<file path="config.mk">
export PLATFORM = asap7
export DESIGN_NAME = mealy_frame_ctrl
export DESIGN_NICKNAME = d
export VERILOG_FILES = /design/src/rtl/mealy_frame_ctrl.sv
export SDC_FILE = /design/constraint.sdc
export NUM_CORES = 1
export LEC_CHECK = 0
export BUFFER_PORTS_ARGS = -buffer_cell BUFx2_ASAP7_75t_R
export CAP_MARGIN = 20
export CORE_MARGIN = 0.5
export CORE_UTILIZATION = 55
export CORNER = TC
export DETAILED_ROUTE_END_ITERATION = 8
export PLACE_DENSITY = 0.78
export SLEW_MARGIN = 20
export SYNTH_ARGS = -nofsm -noshare
export SYNTH_HDL_FRONTEND = slang
export SYNTH_SLANG_ARGS = --single-unit
</file>
<file path="constraint.sdc">
# times in ps, capacitances in fF
create_clock -name clk -period 340 [get_ports clk]
set_clock_uncertainty 15 [all_clocks]
set_input_delay 51 -clock clk [delete_from_list [all_inputs] [get_ports clk]]
set_output_delay 51 -clock clk [all_outputs]
set_load 1 [all_outputs]
</file>
<file path="src/rtl/mealy_frame_ctrl.sv">
// Frame controller for the 4-state Mealy pulse detector: arbitrates two requesters, clears
// and streams the frame MSB-first, counts y pulses. Define MEALY_FRAME_CTRL_RR_EN for round-robin ties.
module mealy_frame_ctrl #(
    parameter int WIDTH = 8,
    parameter int CNT_W = 4
) (
    input  logic             clk,
    input  logic             rstn,
    input  logic             req0_valid,
    input  logic [WIDTH-1:0] req0_data,
    output logic             req0_ready,
    input  logic             req1_valid,
    input  logic [WIDTH-1:0] req1_data,
    output logic             req1_ready,
    output logic             dp_rstn,
    output logic             x_out,
    input  logic             y_in,
    output logic             res_valid,
    output logic             res_id,
    output logic [CNT_W-1:0] res_count,
    input  logic             res_ready
);

    localparam int BW = $clog2(WIDTH + 1);

    typedef enum logic [1:0] {IDLE, CLEAR, SHIFT, REPORT} state_t;

    state_t           state, state_next;
    logic [WIDTH-1:0] shreg, shreg_next;
    logic [BW-1:0]    bits, bits_next;
    logic [CNT_W-1:0] count, count_next;
    logic             id, id_next;
    logic             last_grant, last_grant_next;
    logic             dp_rstn_reg;
    logic             grant;
    logic             any_valid;

    // grant is only meaningful when any_valid is high
    always_comb begin
        any_valid = req0_valid | req1_valid;
`ifdef MEALY_FRAME_CTRL_RR_EN
        if (req0_valid && req1_valid)
            grant = ~last_grant;
        else
            grant = ~req0_valid;
`else
        grant = ~req0_valid;
`endif
    end

    always_comb begin
        state_next      = state;
        shreg_next      = shreg;
        bits_next       = bits;
        count_next      = count;
        id_next         = id;
        last_grant_next = last_grant;
        req0_ready      = 1'b0;
        req1_ready      = 1'b0;
        case (state)
            IDLE: begin
                if (any_valid) begin
                    req0_ready = ~grant;
                    req1_ready = grant;
                    shreg_next = grant ? req1_data : req0_data;
                    id_next    = grant;
                    count_next = '0;
                    bits_next  = '0;
                    state_next = CLEAR;
                end
            end
            CLEAR: begin
                state_next = SHIFT;
            end
            SHIFT: begin
                // y_in responds combinationally to the bit currently on x_out
                if (y_in && (count != {CNT_W{1'b1}}))
                    count_next = count + 1'b1;
                shreg_next = {shreg[WIDTH-2:0], 1'b0};
                bits_next  = bits + 1'b1;
                if (bits == BW'(WIDTH - 1))
                    state_next = REPORT;
            end
            REPORT: begin
                if (res_ready) begin
                    last_grant_next = id;
                    state_next      = IDLE;
                end
            end
            default: state_next = IDLE;
        endcase
    end

    always_ff @(posedge clk or negedge rstn) begin
        if (!rstn) begin
            state       <= IDLE;
            shreg       <= '0;
            bits        <= '0;
            count       <= '0;
            id          <= 1'b0;
            last_grant  <= 1'b1;
            dp_rstn_reg <= 1'b0;
        end else begin
            state       <= state_next;
            shreg       <= shreg_next;
            bits        <= bits_next;
            count       <= count_next;
            id          <= id_next;
            last_grant  <= last_grant_next;
            // registered so the detector reset is low for exactly the CLEAR cycle
            dp_rstn_reg <= (state_next != CLEAR);
        end
    end

    assign dp_rstn   = dp_rstn_reg;
    assign x_out     = (state == SHIFT) & shreg[WIDTH-1];
    assign res_valid = (state == REPORT);
    assign res_id    = id;
    assign res_count = count;

endmodule

</file>
==> results of run 1 <==
[cells by family (layout without fill, tap and decap cells)]
family | count (synthesis) | count (layout) | share of synthesized area, %
AO/OA/AOI/OAI | 43 | 43 | 28.5
AND/OR/NAND/NOR | 31 | 31 | 16.8
buffers and inverters | 28 | 60 | 10.6
flip-flops | 20 | 20 | 43.8
other | 1 | 20 | 0.253
[through the flow]
step           setup slack [ps]  util [%]  cells  area [um2]  power, uW
2_1_floorplan               105         -    142        18.2        329
3_3_place_gp               89.7      69.4    208        20.8        346
3_5_place_dp               84.2      69.4    208        20.8        351
4_1_cts                    47.1      71.2    214        21.4        390
5_1_grt                    35.7      71.2    214        21.4        404
6_report                   45.1      71.2    214        21.4        390
[metal layers]
| layer | vias to the layer above | GRT usage, % | wire length (um) |
|---|---|---|---|
| M3 | 71 | 19.2 | 158 |
| M5 | 0 | 2.72 | 14 |
| M7 | - | 0 | 0 |
| M4 | 23 | 2.65 | 21 |
| M1 | 512 | - | - |
| M6 | 0 | 0 | 0 |
| M2 | 702 | 21.3 | 113 |
[what timing repair did]
| action | CTS | global route |
|---|---|---|
| hold buffers | 2 | 0 |
| setup buffers | 0 | 0 |
| endpoints found under the hold margin | 21 | 0 |
| setup endpoints to repair | 0 | 0 |
[cell type report]
cell class | instances | area, um2
tap | 40 | 1.17
fill | 161 | 8.65
multi-input combinational | 74 | 7.86
tie | 20 | 0.875
timing repair buffer | 34 | 2.49
sequential | 20 | 7.58
clock buffer | 4 | 0.394
inverter | 22 | 1.02
[worst max-delay path: cells and delay by family (launching register included)]
family	cells	cell delay, ps
DFF	1	96
buffers and inverters	2	59
and+or+nand+nor	1	27
[synthesized netlist by cell type]
master / number
AO32x1: 2
AO21x1: 8
AND3x1: 4
INVx2: 1
INVx1: 20
OA21x2: 4
AO221x2: 4
AND4x1: 1
NOR3x1: 1
OR3x1: 4
BUFx12f: 1
AND4x2: 1
TIEHIx1: 1
OR5x1: 1
AO221x1: 4
BUFx6f: 2
AND2x2: 11
NAND2x1: 3
AOI22x1: 1
OAI21x1: 4
NOR2x1: 2
BUFx2: 2
OR4x1: 2
AOI21x1: 2
OA211x2: 7
AO21x2: 7
INVx4: 1
OR2x4: 1
DFFASRHQNx1: 20
BUFx4f: 1
[power by group]
| group | leakage, uW | total [uW] | internal (uW) | switching, uW |
|---|---|---|---|---|
| clock network | 0.000443 | 40.5 | 19.0 | 21.5 |
| logic | 0.00975 | 202 | 110 | 92.0 |
| registers | 0.00344 | 148 | 116 | 32.2 |
[path summary, 6_finish.rpt]
check | depth (start not counted) | start | to | slack [ps]
max in group asynchronous | 2 | rstn | shreg[2] | 277
min in group clk | 3 | res_ready | state[1] | 11
max | 3 | state[0] | x_out | 45
min | 2 | rstn | shreg[7] | 9
max reg2reg | 3 | state[0] | shreg[2] | 79
min reg2reg | 1 | res_id | res_id | 43
==> results.py, run 1 <==
metrics = {
    "synthesis": {
        "yosysSeqAreaShare_pct": 43.8,
        "synth_area_leaders": "DFFASRHQNx1 (44%), AND2x2 (5.6%), INVx1 (5.1%)",
        "synth_warnings": 1,
        "ys_seq_elements": 20,
        "synth_area_per_cell_um2": 0.141,
        "syn-cell-area_um2": 17.3,
        "synth_top_area_share_pct": 43.8,
        "syn_inst": 123,
        "synth_top_area_cell": "DFFASRHQNx1",
        "synthDistinctLibCells": 30,
    },
    "worst_setup_path": {
        "slowest_delay_ps": 96,
        "worstPathArrival_ps": 229,
        "cp-start-kind": "register",
        "critPathSlowestCell": "DFFASRHQNx1",
        "crit_type": "reg2out",
        "crit_chain": "BUFx3, AND3x1, BUFx2",
        "crit_path_max_fanout": 10,
        "end_kind": "output pin",
        "required_ps": 274,
    },
    "placed_design": {
        "hpwlAfterDp_um": 248,
        "place_congestion": 0.535,
        "portBuffers": 31,
    },
    "drt": {
        "dr.pass1.iters": 3,
        "vias": 1308,
        "drc_errors": 0,
        "postRouteAntennaNets": 0,
        "routed_wl_um": 307,
        "avgViaCountPerCell": 6.11,
        "first_iter_violations": 25,
        "avgRoutedWirePerCell_um": 1.43,
    },
    "clock_tree": {
        "cts_buffers": 3,
        "clock_sinks": 20,
        "cts_tree": "done",
        "clock_latency_ps": 46,
        "cts_root_buf": "BUFx2",
        "clk_pin_slew_ps": 36,
        "cts-resized-gates": 0,
        "clockBufferDepth": 2,
        "htree_levels": 1,
    },
    "finish": {
        "most-common-layout-cells": "BUFx2 (36), INVx1 (20), DFFASRHQNx1 (20), TIEHIx1 (20), AND2x2 (11)",
        "area_growth_pct": 23.5,
        "largest_reg_flops": 8,
        "top_register": "shreg",
        "final_common_cell": "BUFx2",
        "layout-drive-gt1-share_pct": 43.1,
        "nets": 197,
        "diodes": 0,
    },
    "grt": {
        "grt.total_usage_pct": 9.31,
        "grt_max_degree": 21,
        "gr-total-overflow": 0,
        "grt_pass1_vias": 1218,
        "grt_pass1_wl_um": 511,
    },
    "timing": {
        "timing.hold.ws_ps": 8.97,
        "finalSetupTns_ps": 0,
        "drv_slew": 0,
        "hold_viol": 0,
        "finalSetupViolCount": 0,
        "fin_crit_sh_pct": 86.7,
        "fmax_ghz": 3.39,
        "tightestPinTransition_ps": 102,
        "rsz0062_at_grt": "false",
        "slew_headroom_pct": 68.2,
        "period_needed_ps": 295,
    },
    "floorplan": {
        "die_w_um": 6.61,
        "pin_count": 32,
        "core_um2": 30.0,
        "rows": 20,
        "initial_utilization_pct": 57.7,
        "dieArea_um2": 43.7,
        "fp.dieH_um": 6.61,
    },
    "outcome": {
        "outcome": "finished clean",
    },
    "power_and_ir_drop": {
        "p_per_area_nw_per_um2": 18200,
        "vdd_drop_max_uv": 9940,
        "p_leak_uw": 0.0136,
    },
    "flow_run": {
        "drv_cap": 0,
    },
    "hold_path": {
        "holdCritPathClass": "in2async",
    },
}
Note: power is estimated with default switching activity, not from simulation.
==> run 2, diff against run 1 <==
--- a/config.mk
+++ b/config.mk
@@ -12,2 +12,3 @@
 export CORNER = TC
+export CTS_CLUSTER_SIZE = 12
 export DETAILED_ROUTE_END_ITERATION = 8
==> constraint.sdc (replaced) <==
# times in ps, capacitances in fF
create_clock -name clk -period 340 [get_ports clk]
set_clock_uncertainty 15 [all_clocks]
set_input_delay 68 -clock clk [delete_from_list [all_inputs] [get_ports clk]]
set_output_delay 68 -clock clk [all_outputs]
set_load 1 [all_outputs]
==> results.py, run 2 (same netlist as run 1, synthesis figures left out) <==
metrics = {
    "outcome": {
        "outcome": "finished clean",
    },
    "timing": {
        "finalSetupTns_ps": 0,
        "rsz0062_at_grt": "false",
        "tightestPinTransition_ps": 108,
        "fmax_ghz": 3.16,
        "finalSetupViolCount": 0,
        "slew_headroom_pct": 66.3,
        "fin_crit_sh_pct": 93.1,
        "hold_viol": 0,
        "period_needed_ps": 317,
        "drv_slew": 0,
    },
    "drt": {
        "postRouteAntennaNets": 0,
        "vias": 1280,
        "dr.pass1.iters": 3,
        "routed_wl_um": 293,
        "drc_errors": 0,
        "avgViaCountPerCell": 6.04,
        "first_iter_violations": 48,
        "avgRoutedWirePerCell_um": 1.38,
    },
    "floorplan": {
        "dieArea_um2": 43.7,
        "pin_count": 32,
        "initial_utilization_pct": 57.7,
        "die_w_um": 6.61,
        "rows": 20,
        "core_um2": 30.0,
        "fp.dieH_um": 6.61,
    },
    "finish": {
        "area_growth_pct": 22.6,
        "nets": 195,
        "largest_reg_flops": 8,
        "diodes": 0,
        "most-common-layout-cells": "BUFx2 (34), INVx1 (20), DFFASRHQNx1 (20), TIEHIx1 (20), AND2x2 (11)",
        "top_register": "shreg",
        "postLayoutCoreUtil_pct": 70.7,
        "final_common_cell": "BUFx2",
        "layout-drive-gt1-share_pct": 42.4,
    },
    "worst_setup_path": {
        "cp-start-kind": "register",
        "crit_type": "reg2out",
        "required_ps": 257,
        "worstPathArrival_ps": 234,
        "crit_path_max_fanout": 10,
        "end_kind": "output pin",
    },
    "power_and_ir_drop": {
        "pwr-share-comb_pct": 51.7,
        "p_leak_uw": 0.0135,
        "p_int_uw": 244,
        "p_sw_uw": 144,
        "power_frac_clock_pct": 10.3,
        "p_seq_share_pct": 38.0,
        "swShare_pct": 37.2,
        "p_per_area_nw_per_um2": 18300,
        "vdd_drop_max_uv": 11200,
    },
    "grt": {
        "gr-total-overflow": 0,
        "grt_pass1_wl_um": 503,
        "grt.total_usage_pct": 9.11,
        "grt_pass1_vias": 1192,
        "grt_max_degree": 21,
    },
    "clock_tree": {
        "htree_levels": 1,
        "postCtsSetupBuffers": 0,
        "clock_sinks": 20,
        "clk_pin_slew_ps": 34,
        "clock_latency_ps": 46,
        "cts_buffers": 3,
        "cts_root_buf": "BUFx2",
        "clockBufferDepth": 2,
        "holdBufCountCts": 0,
        "cts_tree": "done",
        "cts-resized-gates": 0,
    },
    "hold_path": {
        "holdCritPathClass": "in2async",
    },
    "flow_run": {
        "drv_cap": 0,
    },
    "placed_design": {
        "hpwlAfterDp_um": 230,
        "place_congestion": 0.499,
        "portBuffers": 31,
    },
}
-- run 2: cell count changes in the layout (fill, tap and decap cells not counted) --
cell | before | now
BUFx2 | 36 | 34
-- run 2: path summary, 6_finish.rpt --
path	startpoint	endpoint	slack (ps)	depth (start not counted)
max	state[0]	req0_ready	23	3
min	rstn	bits[1]	10	1
max reg2reg	state[1]	shreg[6]	71	4
min reg2reg	res_id	res_id	42	1
max in group asynchronous	rstn	shreg[0]	275	1
min in group clk	res_ready	state[1]	11	2
-- run 2: critical path, stage by stage (launching register included) --
cell and delay [ps]:
DFFASRHQNx1 91, BUFx3 39, AND3x1 34, BUFx2 23
-- run 2: stage by stage --
stage	total power [uW]	setup WS, ps	hold slack, ps	area (um2)	instances
2_1_floorplan	329	105	31.8	18.2	142
3_3_place_gp	347	78.1	43.7	20.8	208
3_5_place_dp	350	76.6	43.7	20.8	208
4_1_cts	389	21.2	11.1	21.2	212
5_1_grt	403	12.5	10.1	21.2	212
6_report	388	23.4	10.4	21.2	212
-- run 2: area by class of cell --
cell class	instances	area, um2
fillers	165	8.79
multi-input cells	74	7.86
clock buffers	4	0.394
well taps	40	1.17
flip-flops and latches	20	7.58
inverters	22	1.02
tie cells	20	0.875
repair buffers	32	2.35
-- run 2: power groups by stage --
stage / Sequential [uW] / Clock, uW / Combinational [uW]
floorplan: 143 / 0 / 186
global placement: 149 / 0 / 198
detailed placement: 150 / 0 / 201
CTS: 147 / 40.4 / 201
global route: 150 / 42.6 / 211
finish: 148 / 39.8 / 201
-- run 2: routing by layer --
layer,up-vias,routed length [um],track usage (%)
M1,508,-,-
M2,677,108,21.5
M3,70,145,17.9
M4,25,22,2.65
M5,0,16,3.03
M6,0,0,0
M7,-,0,0
